## src/rtl/mul_seq_16.sv

```systemverilog
// ---------------------------------------------------------------------------
// mul_seq_16 -- 16 x 16 unsigned sequential shift-add multiplier
//
// One 16-bit ripple adder is shared by all sixteen iterations. The partial
// product lives in {ph, pl}. pl starts out holding the multiplier and is
// shifted out bit by bit while the product bits shift in behind it.
//
// Ports:
//   clk     in   1   single clock, rising-edge active
//   rst     in   1   asynchronous active-high reset
//   start   in   1   request pulse, sampled on the rising edge of clk
//   mcand   in  16   unsigned multiplicand, sampled with start
//   mplier  in  16   unsigned multiplier, sampled with start
//   busy    out  1   high while iterating (state RUN)
//   done    out  1   one-cycle completion strobe (state DONE)
//   prod    out 32   registered unsigned product
//
// Optional feature:
//   MUL_EARLY_EXIT_EN  When defined, a start with a zero operand loads
//                      prod = 0 and goes straight to DONE. busy never rises
//                      for that request.
// ---------------------------------------------------------------------------
module mul_seq_16 (
    input  logic        clk,
    input  logic        rst,
    input  logic        start,
    input  logic [15:0] mcand,
    input  logic [15:0] mplier,
    output logic        busy,
    output logic        done,
    output logic [31:0] prod
);

    typedef enum logic [1:0] {
        IDLE = 2'd0,
        RUN  = 2'd1,
        DONE = 2'd2
    } state_t;

    state_t      state;
    state_t      state_next;

    logic [15:0] a;
    logic [15:0] ph;
    logic [15:0] pl;
    logic [3:0]  cnt;

    logic [15:0] addend;
    logic [16:0] add_res;
    logic        zero_op;
    logic        load_op;
    logic        step;
    logic        finish;

    // The single shared ripple adder. Locals are used so the carry chain
    // stays inside the function rather than forming a self-referencing
    // vector at module level.
    function automatic logic [16:0] ripple_add16(
        input logic [15:0] x,
        input logic [15:0] y,
        input logic        cin
    );
        logic [15:0] s;
        logic        c;
        c = cin;
        s = '0;
        for (int i = 0; i < 16; i++) begin
            s[i] = x[i] ^ y[i] ^ c;
            c    = (x[i] & y[i]) | (c & (x[i] ^ y[i]));
        end
        return {c, s};
    endfunction

    // Add the multiplicand into the high half only when the current
    // multiplier bit is set. The carry-out becomes the new top product bit,
    // so nothing is truncated.
    always_comb begin
        addend  = pl[0] ? a : 16'h0000;
        add_res = ripple_add16(ph, addend, 1'b0);
    end

    // Zero-operand detection only matters when the fast path is built in.
    // Otherwise zero operands simply run the full sixteen iterations.
    always_comb begin
`ifdef MUL_EARLY_EXIT_EN
        zero_op = (mcand == 16'h0000) || (mplier == 16'h0000);
`else
        zero_op = 1'b0;
`endif
    end

    // State register.
    always_ff @(posedge clk or posedge rst) begin
        if (rst) begin
            state <= IDLE;
        end else begin
            state <= state_next;
        end
    end

    // Next-state logic and control strobes.
    // A start request is honoured in IDLE and also in DONE, which allows
    // back-to-back operation. A start request in RUN is ignored.
    always_comb begin
        state_next = state;
        load_op    = 1'b0;
        step       = 1'b0;
        finish     = 1'b0;
        busy       = 1'b0;
        done       = 1'b0;
        unique case (state)
            IDLE: begin
                if (start) begin
                    load_op    = 1'b1;
                    state_next = zero_op ? DONE : RUN;
                end
            end
            RUN: begin
                busy = 1'b1;
                step = 1'b1;
                if (cnt == 4'd15) begin
                    finish     = 1'b1;
                    state_next = DONE;
                end
            end
            DONE: begin
                done = 1'b1;
                if (start) begin
                    load_op    = 1'b1;
                    state_next = zero_op ? DONE : RUN;
                end else begin
                    state_next = IDLE;
                end
            end
            default: begin
                state_next = IDLE;
            end
        endcase
    end

    // Datapath registers.
    // Each iteration shifts {carry, sum, pl[15:1]} into {ph, pl}.
    // prod is written only on the final iteration (or on a fast-path zero
    // request), so the previous result stays visible while the next
    // operation runs.
    always_ff @(posedge clk or posedge rst) begin
        if (rst) begin
            a    <= 16'h0000;
            ph   <= 16'h0000;
            pl   <= 16'h0000;
            cnt  <= 4'd0;
            prod <= 32'h0000_0000;
        end else begin
            if (load_op) begin
                a   <= mcand;
                ph  <= 16'h0000;
                pl  <= mplier;
                cnt <= 4'd0;
            end else if (step) begin
                {ph, pl} <= {add_res, pl[15:1]};
                cnt      <= cnt + 4'd1;
            end

            if (finish) begin
                prod <= {add_res, pl[15:1]};
            end else if (load_op && zero_op) begin
                prod <= 32'h0000_0000;
            end
        end
    end

endmodule

```

## config.mk

```make
export PLATFORM = ihp-sg13g2
export DESIGN_NAME = mul_seq_16
export DESIGN_NICKNAME = d
export VERILOG_FILES = /design/src/rtl/mul_seq_16.sv
export SDC_FILE = /design/constraint.sdc
export NUM_CORES = 1
export LEC_CHECK = 0
export BUFFER_PORTS_ARGS = -buffer_cell sg13g2_buf_2
export CAP_MARGIN = 20
export CORE_MARGIN = 20
export CORE_UTILIZATION = 31
export CTS_BUF_LIST = sg13g2_buf_4 sg13g2_buf_8 sg13g2_buf_16
export CTS_CLUSTER_DIAMETER = 60
export DETAILED_ROUTE_END_ITERATION = 16
export GPL_TIMING_DRIVEN = 1
export SYNTH_ARGS = -nofsm -noshare
export SYNTH_HDL_FRONTEND = slang
export SYNTH_SLANG_ARGS = --single-unit
```

## constraint.sdc

```tcl
create_clock -name clk -period 2.26 [get_ports clk]
set_clock_uncertainty 0.15 [all_clocks]
set_input_delay 0.113 -clock clk [delete_from_list [all_inputs] [get_ports clk]]
set_output_delay 0.113 -clock clk [all_outputs]
set_load 0.02 [all_outputs]
```

==> results of run 1 <==
==> cell type report <==
| type | instances | area (um^2) | area share, % |
|---|---|---|---|
| clock buffers | 17 | 749.3 | 7.584 |
| clock inverters | 10 | 54.43 | 0.5509 |
| inverters | 20 | 114.3 | 1.157 |
| flip-flops and latches | 86 | 4213 | 42.64 |
| multi-input cells | 317 | 3266 | 33.05 |
| repair buffers | 144 | 1484 | 15.02 |
==> kinds of logic (layout without fill, tap and decap cells) <==
| group | after synthesis | after routing | share of synthesized area, % |
|---|---|---|---|
| muxes | 29 | 29 | 6.540 |
| DFF | 86 | 86 | 52.19 |
| xor gates and xnor gates | 32 | 32 | 5.754 |
| buffers and inverters | 56 | 191 | 7.372 |
| and+or+nand+nor | 157 | 157 | 15.66 |
| AOI/OAI and AO/OA | 99 | 99 | 12.48 |
==> power groups by stage <==
| stage | Combinational [W] | Sequential [W] | Clock [W] |
|---|---|---|---|
| after detailed placement | 0.00216 | 0.00351 | 0 |
| after CTS | 0.00221 | 0.00349 | 0.00158 |
| after global placement | 0.00209 | 0.00348 | 0 |
| after global routing | 0.00244 | 0.00356 | 0.00164 |
| after floorplan | 0.00170 | 0.00347 | 0 |
| final | 0.00219 | 0.00349 | 0.00156 |
==> worst min-delay path, delay by kind of cell <==
family,cells,cell delay (ps)
AND/OR/NAND/NOR,3,300
buffers and inverters,1,50
AO/OA/AOI/OAI,1,40
==> through the flow <==
step	instance area, um^2	worst slack, ps	util, %	total power (W)
6_report	9881	180.9	39.65	0.007235
5_1_grt	9881	37.56	39.65	0.007640
4_1_cts	9859	132.5	39.56	0.007286
3_5_place_dp	8517	148.3	34.18	0.005666
3_3_place_gp	8517	265.1	34.18	0.005567
2_1_floorplan	8074	301.1	-	0.005168
==> sequential cells by signal, indices dropped and copies added, names as in the netlist <==
signal and count:
a 16, cnt 4, ph 16, pl 16
prod 32, state 2
==> layout by cell type, fill, tap and decap left out <==
master	count
dfrbpq_1	86
nand2_1	85
buf_2	69
buf_1	40
o21ai_1	39
dlygate4sd3_1	33
inv_1	29
mux2_1	28
nor2_1	28
a22oi_1	26
xnor2_1	19
a21oi_1	19
buf_16	16
xor2_1	13
a21o_1	10
nand3_1	8
nor3_1	6
nand4_1	5
and2_1	5
nand2b_1	4
or2_1	4
a221oi_1	4
and3_1	3
nor2b_1	3
or2_2	2
buf_4	2
inv_4	1
a21oi_2	1
nor2b_2	1
nor4_1	1
nor4_2	1
mux2_2	1
nand3b_1	1
buf_8	1
==> Yosys cell counts (all sizes together), types with 10 or more instances <==
cell type,number,area share (%)
a22oi,26,3.5
buf,36,6.0
inv,20,1.4
xnor2,19,3.4
xor2,13,2.3
mux2,29,6.5
dfrbpq,86,52
nand2,85,7.6
nor2,28,2.5
o21ai,39,4.4
a21oi,20,2.3
a21o,10,1.6
==> layer usage <==
layer	part of all wire, %	routed length (um)
Metal2	55	8643
Metal3	45	7056
Metal4	0.75	119
Metal5	0	0
==> timing repair <==
action | in CTS | in global routing
setup endpoints to repair | 0 | 2
setup buffers | 0 | 2
hold buffers | 33 | 0
endpoints found under the hold margin | 34 | 0
gates resized for setup | 0 | 0
==> worst min path at each step <==
stage               startpoint  endpoint  slack (ps)
finish                   start    cnt[0]         100
global route             start     a[11]         130
CTS                      start    cnt[0]         100
detailed placement   mcand[11]     a[11]         130
global placement      prod[22]  prod[22]         120
floorplan            mcand[10]     a[10]          60
==> metrics.txt, run 1 <==
Buf/Inv on CP=0; Worst R2R End=ph[14]; antenna cells=0; switch share=29.28%; max_slew headroom=between 80 and 90%; Metal3 usage=between 8 and 9%; die extent in y=about 200 um; Clock Latency Late Sink=approximately 300 ps; Hold Fails Final Rpt=0; vias per inst=approximately 6; Post-Syn Nets=around 490; ANT nets after route=0; CTS Buf Count=17; flops & latches, synth=86; Comb pwr share=a little under a third; worst reg2reg startpoint=ph[9]; max incr delay on CP=about 370 ps; vias in the first global route=~3,700; Crit Path Max Fanout=8; largest net degree at the start of global routing=17; Worst Reg-to-Reg Cells=10; Hold Crit Class=in -> reg; CP top delay family=compound AO/OA/AOI/OAI gates; Fmax=approximately 480 MHz; syn_area_per_cell=between 15 and 20 um^2; Hold Path Cell Cnt=5; Critical Path Source=ph[9]; total grt overflow=0; DR iter-0 viols=just over 100; First-pass DRT Iterations=4; die span in x=~200 um; Fill cells=1,543; I/O pins=between 60 and 70; Critical Path Stages=10; Non-Filler Instances=between 500 and 600; TritonCTS clock tree=done; Worst Setup EP=ph[14]; Final period util=between 90% and 100%; CP Launch Type=flop; Reg clk slew, reported paths=roughly 30 ps; Ys Warns=1; Sink Count=86; All-Layer GR Usage=5.390%; Required @ worst endpoint=2280 ps; CP cell instances=nand2_1, a221oi_1, nand4_1, a21oi_1, nand2b_1, o21ai_1, and3_1, nor4_2, xor2_1, o21ai_1; reg2reg setup slack=between 150 and 200 ps; Psw=about 0.0021 W; WS Path Type=reg -> reg; Seq pwr share=between 40% and 50%; DR vias=~3,500; outcome=complete, but fails checks; max-fanout violation count=1; Final Max Tran Viols=0; P&R area growth vs syn=22.38%; initial antenna violation count=0; Rows=41; internal power=0.005116 W; maximum vdd ir drop=~16 mV; critical path's slowest cell=a221oi_1; Detailed Route WL=between 15,000 and 20,000 um; Post-Syn Instances=459; RSZ-0062 raised after global routing=no; failing checks=max-fanout violations; setup violators final=0; GR peak layer=Metal2; post-synthesis sequential area ratio=a little over half; first-pass GRT wire length=around 25,000 um; placed cell count=532; CP arrival=roughly 2100 ps; final net count=621; Clock H-tree levels=4; Clock Tree Root=buf_8; number of max-cap violations=0; gpl congestion=between 0.5 and 0.6; Metal4 usage=0%; Fin Setup TNS=0 ps; Tmin final=between 2000 and 2500 ps; DR DRC count=0; Setup crit end kind=flop; dominant synthesized flop cell=dfrbpq_1; PortBufs=roughly 70; DR WL/cell=about 27 um; dpl hpwl=approximately 12,000 um; share of cells above drive strength 1=15.99%; crit-path most repeated cell=o21ai_1; PD cells=around 730 mW/mm^2; Yosys cell types=32; Max clock buf depth=2; clock share of power=21.5%; Starting Density=32.40%; LEAKAGE=approximately 1000 nW; core area=~0.025 mm^2; Post-Syn Area=a little over 0.008 mm^2; tap cells=0; Worst Tran Pin Value=just under 400 ps; WHS=roughly 96 ps; die footprint=0.04056 mm^2; Metal2 global-route usage=a little over an eighth
Note: power is estimated with default switching activity, not from simulation.
==> inputs of run 2 (changes only) <==
--- a/config.mk
+++ b/config.mk
@@ -10,3 +10,3 @@
 export CORE_MARGIN = 20
-export CORE_UTILIZATION = 31
+export CORE_UTILIZATION = 57
 export CTS_BUF_LIST = sg13g2_buf_4 sg13g2_buf_8 sg13g2_buf_16
@@ -15,2 +15,3 @@
 export GPL_TIMING_DRIVEN = 1
+export PLACE_DENSITY = 0.81
 export SYNTH_ARGS = -nofsm -noshare
==> constraint.sdc (replaced) <==
create_clock -name clk -period 2.26 [get_ports clk]
set_clock_uncertainty 0.15 [all_clocks]
set_input_delay 0 -clock clk [delete_from_list [all_inputs] [get_ports clk]]
set_output_delay 0 -clock clk [all_outputs]
set_load 0.02 [all_outputs]
==> metrics.txt, run 2 (same netlist as run 1, synthesis figures left out) <==
antenna cells=0 (unchanged); Comb pwr share=31.8% (was 30.2%); outcome=complete, but fails checks (unchanged); placed cell count=539 (was 532); die span in x=159.0 um (was 201.4 um); first-pass GRT wire length=26,640 um (was 24,600 um); die footprint=0.02529 mm^2 (was 0.04056 mm^2); maximum vdd ir drop=6.688 mV (was 16.21 mV); final net count=668 (was 621); PD cells=704.0 mW/mm^2 (was 732.2 mW/mm^2); DR WL/cell=25.79 um (was 26.63 um); Fmax=486.3 MHz (was 481.0 MHz); max_slew headroom=86.66% (was 84.22%); Worst Tran Pin Value=334.4 ps (was 395.6 ps); largest net degree at the start of global routing=17 (unchanged); gpl congestion=0.5177 (was 0.5098); core area=0.01344 mm^2 (was 0.02492 mm^2); vias per inst=6.117 (was 5.906); Hold Fails Final Rpt=0 (unchanged); First-pass DRT Iterations=4 (unchanged); Clock Latency Late Sink=460 ps (was 300 ps); P&R area growth vs syn=31.03% (was 22.38%); switch share=29.33% (was 29.28%); WHS=133.0 ps (was 96.38 ps); most common cell after layout, fill and taps aside=dfrbpq_1 (unchanged); Tmin final=2056 ps (was 2079 ps); Sink Count=86 (unchanged); CP Launch Type=flop (unchanged); Hold Crit Class=reg -> reg (was in -> reg); RSZ-0062 raised after global routing=no (unchanged); WS Path Type=reg -> reg (unchanged); Reg clk slew, reported paths=40 ps (was 30 ps); Clock H-tree levels=4 (unchanged); Setup crit end kind=flop (unchanged); Largest Register=prod (unchanged); Fin Setup TNS=0 ps (unchanged); Rows=30 (was 41); tap cells=0 (unchanged); Fill cells=496 (was 1,543); internal power=0.005263 W (was 0.005116 W); CP arrival=2240 ps (was 2100 ps); Post-Layout Inst Area=0.01058 mm^2 (was 0.009881 mm^2); I/O pins=69 (unchanged); Crit Path Max Fanout=7 (was 8); CTS Buf Count=17 (unchanged); placed cell areas=0.008560 mm^2 (was 0.008517 mm^2); Detailed Route WL=16,530 um (was 15,820 um); Seq pwr share=46.9% (was 48.2%); All-Layer GR Usage=8.979% (was 5.390%); die extent in y=159.0 um (was 201.4 um); post-CTS setup buffer count=0 (unchanged); Psw=0.002185 W (was 0.002118 W); Final Power=0.007448 W (was 0.007235 W); failing checks=max-fanout violations (unchanged); Required @ worst endpoint=2440 ps (was 2280 ps); max-fanout violation count=1 (unchanged); ANT nets after route=0 (unchanged); Starting Density=60.05% (was 32.40%); Max clock buf depth=2 (unchanged); total grt overflow=0 (unchanged); Final period util=90.98% (was 92.00%); TritonCTS clock tree=done (unchanged); Final Max Tran Viols=0 (unchanged); DR iter-0 viols=213 (was 103); vias in the first global route=4,025 (was 3,732); max reg flops=32 (unchanged); DR vias=3,921 (was 3,508); LEAKAGE=279.8 nW (was 1005 nW); Clock Tree Root=buf_4 (was buf_8); setup violators final=0 (unchanged); dpl hpwl=11,040 um (was 12,290 um); number of max-cap violations=0 (unchanged); commonest non-fill, non-tap cells in the layout=dfrbpq_1 (86), nand2_1 (85), dlygate4sd3_1 (75) (was dfrbpq_1 (86), nand2_1 (85), buf_2 (69)); PortBufs=68 (unchanged); clock share of power=21.3% (was 21.5%); DR DRC count=0 (unchanged); share of cells above drive strength 1=14.51% (was 15.99%); initial antenna violation count=0 (unchanged); Non-Filler Instances=641 (was 594)
run 2: cell count changes in the layout (fill, tap and decap cells not counted):
cell           before  now
dlygate4sd3_1      33   75
buf_1              40   47
buf_4               2    1
buf_8               1    0
run 2: layout make-up:
class | count | area (um^2) | area share (%)
Clock buffer | 17 | 740.3 | 6.997
Timing Repair Buffer | 191 | 2192 | 20.72
Inverter | 20 | 114.3 | 1.080
Clock inverter | 10 | 54.43 | 0.5145
Multi-Input combinational cell | 317 | 3266 | 30.87
Sequential cell | 86 | 4213 | 39.82
run 2: worst paths after layout:
path,startpoint,end,slack (ps),cells past startpoint
setup / recovery,pl[0],prod[30],200,10
hold / removal,prod[25],prod[25],130,2
setup reg to reg,pl[0],prod[30],200,10
hold reg to reg,prod[25],prod[25],130,2
max in group asynchronous,rst,prod[1],940,7
min in group asynchronous,rst,ph[0],180,3
run 2: per-stage QoR:
step,setup slack [ps],util (%)
floorplan,414.1,-
global placement,339.8,63.56
detailed placement,230.3,63.67
CTS,220.9,78.69
global route,79.63,78.69
finish,203.8,78.69
run 2: what timing repair did:
action	in CTS	in global routing
hold buffers	75	0
resized for setup	0	0
endpoints found under the hold margin	43	0
run 2: power groups by stage:
| stage | clock network (W) | logic [W] | registers (W) |
|---|---|---|---|
| after floorplan | 0 | 0.00170 | 0.00347 |
| after global placement | 0 | 0.00205 | 0.00348 |
| after detailed placement | 0 | 0.00213 | 0.00350 |
| after CTS | 0.00161 | 0.00233 | 0.00348 |
| after global routing | 0.00166 | 0.00261 | 0.00356 |
| final | 0.00158 | 0.00237 | 0.00349 |
run 2: worst max-delay path, stage by stage (launching register included):
cell      delay, ps
dfrbpq_1        240
buf_1           160
and3_1          100
a22oi_1         190
a21o_1          240
a21oi_2          80
o21ai_1         220
a21oi_1         140
nor4_2          170
xor2_1          170
o21ai_1          80
run 2: metal layers:
layer	track usage, %	part of all wire [%]	routed length (um)
Metal3	13.15	41	6835
Metal2	23.81	55	9056
Metal4	0.2670	3.9	641
Metal5	0	0	0
==> inputs of run 3 (changes only) <==
CELL_PAD_IN_SITES_DETAIL_PLACEMENT = 1   (was not set)
CELL_PAD_IN_SITES_GLOBAL_PLACEMENT = 1   (was not set)
CORE_UTILIZATION = 46   (was 57)
PLACE_DENSITY = not set   (was 0.81)
PLACE_DENSITY_LB_ADDON = 0.1   (was not set)
==> metrics.txt, run 3 (same netlist as run 1, synthesis figures left out) <==
outcome=complete, but fails checks (unchanged); failing checks=max-fanout violations (unchanged); TritonCTS clock tree=done (unchanged); largest net degree at the start of global routing=17 (unchanged); vias per inst=5.890 (was 6.117); switch share=29.66% (was 29.33%); clock share of power=21.1% (was 21.3%); number of max-cap violations=0 (unchanged); WHS=121.7 ps (was 133.0 ps); CTS Buf Count=17 (unchanged); hold path startpoint=start (was prod[25]); Sink Count=86 (unchanged); core area=0.01696 mm^2 (was 0.01344 mm^2); gpl congestion=0.5097 (was 0.5177); maximum vdd ir drop=6.541 mV (was 6.688 mV); Psw=0.002241 W (was 0.002185 W); CP cell instances=nand2_1, a221oi_1, nand4_1, a21oi_1, nand2b_1, o21ai_1, and3_1, nor4_2, xor2_1, o21ai_1 (was buf_1, and3_1, a22oi_1, a21o_1, a21oi_2, o21ai_1, a21oi_1, nor4_2, xor2_1, o21ai_1); Fmax=493.3 MHz (was 486.3 MHz); LEAKAGE=415.1 nW (was 279.8 nW); DR vias=3,817 (was 3,921); antenna cells=0 (unchanged); Final Max Tran Viols=0 (unchanged); die footprint=0.02975 mm^2 (was 0.02529 mm^2); max_slew headroom=86.83% (was 86.66%); most common cell after layout, fill and taps aside=dfrbpq_1 (unchanged); max reg flops=32 (unchanged); total grt overflow=0 (unchanged); commonest non-fill, non-tap cells in the layout=dfrbpq_1 (86), nand2_1 (85), dlygate4sd3_1 (82) (was dfrbpq_1 (86), nand2_1 (85), dlygate4sd3_1 (75)); CP Launch Type=flop (unchanged); Largest Register=prod (unchanged); crit-path most repeated cell=o21ai_1 (unchanged); Tmin final=2027 ps (was 2056 ps); setup violators final=0 (unchanged); dpl hpwl=12,440 um (was 11,040 um); ANT nets after route=0 (unchanged); worst reg2reg startpoint=ph[9] (was pl[0]); Clock Tree Root=buf_4 (unchanged); Final period util=89.69% (was 90.98%); Seq pwr share=46.5% (was 46.9%); Starting Density=47.59% (was 60.05%); die span in x=172.5 um (was 159.0 um); P&R area growth vs syn=32.45% (was 31.03%); CP arrival=2210 ps (was 2240 ps); CP top delay family=simple AND/OR/NAND/NOR gates (was compound AO/OA/AOI/OAI gates); I/O pins=69 (unchanged); Clock Latency Late Sink=460 ps (about the same); internal power=0.005315 W (was 0.005263 W); Rows=34 (was 30); Final Power=0.007557 W (was 0.007448 W); final worst setup slack=233.0 ps (was 203.8 ps); final net count=675 (was 668); tap cells=0 (unchanged); Fin Setup TNS=0 ps (unchanged); share of cells above drive strength 1=14.35% (was 14.51%); Hold Crit Class=in -> reg (was reg -> reg); DR WL/cell=27.30 um (was 25.79 um); max incr delay on CP=310 ps (was 240 ps); All-Layer GR Usage=8.404% (was 8.979%); DR iter-0 viols=204 (was 213); Hold Fails Final Rpt=0 (unchanged); CTS resizes=0 (unchanged); pre-CTS WS=220.0 ps (was 230.3 ps); Crit Path Max Fanout=8 (was 7); Buf/Inv on CP=0 (was 1); initial antenna violation count=0 (unchanged); PortBufs=68 (unchanged); Worst Tran Pin Value=330.1 ps (was 334.4 ps); Required @ worst endpoint=2440 ps (about the same); Comb pwr share=32.4% (was 31.8%); Clock H-tree levels=4 (unchanged); critical path's slowest cell=a221oi_1 (was dfrbpq_1); Max clock buf depth=2 (unchanged); Setup crit end kind=flop (unchanged); vias in the first global route=4,140 (was 4,025); WS Path Type=reg -> reg (unchanged); max-fanout violation count=1 (unchanged); PD cells=706.6 mW/mm^2 (was 704.0 mW/mm^2); placed cell areas=0.008537 mm^2 (was 0.008560 mm^2); DR DRC count=0 (unchanged); RSZ-0062 raised after global routing=no (unchanged); Critical Path Source=ph[9] (was pl[0]); Post-Layout Inst Area=0.01069 mm^2 (was 0.01058 mm^2); Detailed Route WL=17,690 um (was 16,530 um); First-pass DRT Iterations=4 (unchanged); first-pass GRT wire length=28,070 um (was 26,640 um); Reg clk slew, reported paths=40 ps (about the same); die extent in y=172.5 um (was 159.0 um)
[run 3: cell types whose count changed in the layout (fill, tap and decap cells not counted), sizes merged]
cell,previous run,this run
dlygate4sd3,75,82
[run 3: final cells by class]
type | count | area, um^2
clock inverter | 10 | 54.43
sequential | 86 | 4213
multi-input combinational | 317 | 3266
timing repair buffer | 198 | 2306
clock buffer | 17 | 740.3
fill | 1055 | 6271
inverter | 20 | 114.3
[run 3: worst reg2reg max path, stage delays in order (launching register included)]
cell      delay [ps]
dfrbpq_1         270
nand2_1           90
a221oi_1         310
nand4_1          180
a21oi_1           90
nand2b_1         100
o21ai_1          150
and3_1           130
nor4_2           170
xor2_1           170
o21ai_1           80
[run 3: final timing paths]
path | end | slack [ps] | depth (start not counted)
max | ph[14] | 230 | 10
min | cnt[1] | 120 | 4
max reg2reg | ph[14] | 230 | 10
min reg2reg | prod[28] | 140 | 2
max in group asynchronous | ph[15] | 1260 | 5
min in group asynchronous | pl[4] | 130 | 3
[run 3: power by group through the flow]
stage | registers [W] | logic [W] | clock network (W)
after CTS | 0.00351 | 0.00243 | 0.00162
after global placement | 0.00350 | 0.00212 | 0
final | 0.00351 | 0.00245 | 0.00159
after floorplan | 0.00347 | 0.00170 | 0
after detailed placement | 0.00352 | 0.00219 | 0
after global routing | 0.00359 | 0.00271 | 0.00168
[run 3: per-stage QoR]
stage / std cells / util [%]
global route: 648 / 63.04
detailed placement: 536 / 50.32
global placement: 536 / 50.32
finish: 648 / 63.04
floorplan: 459 / -
CTS: 645 / 62.90
[run 3: routing by layer]
layer / track usage (%) / wire length (um) / up-vias
Metal5: 0 / 7 / -
Metal4: 0 / 251 / 3
Metal3: 11.87 / 7008 / 59
Metal2: 23.05 / 10420 / 1772
Metal1: - / - / 1983
[run 3: what timing repair did]
action	4_1_cts	5_1_grt
setup buffers	0	3
hold buffers	82	0
setup endpoints to repair	0	2
hold endpoints to repair	45	0
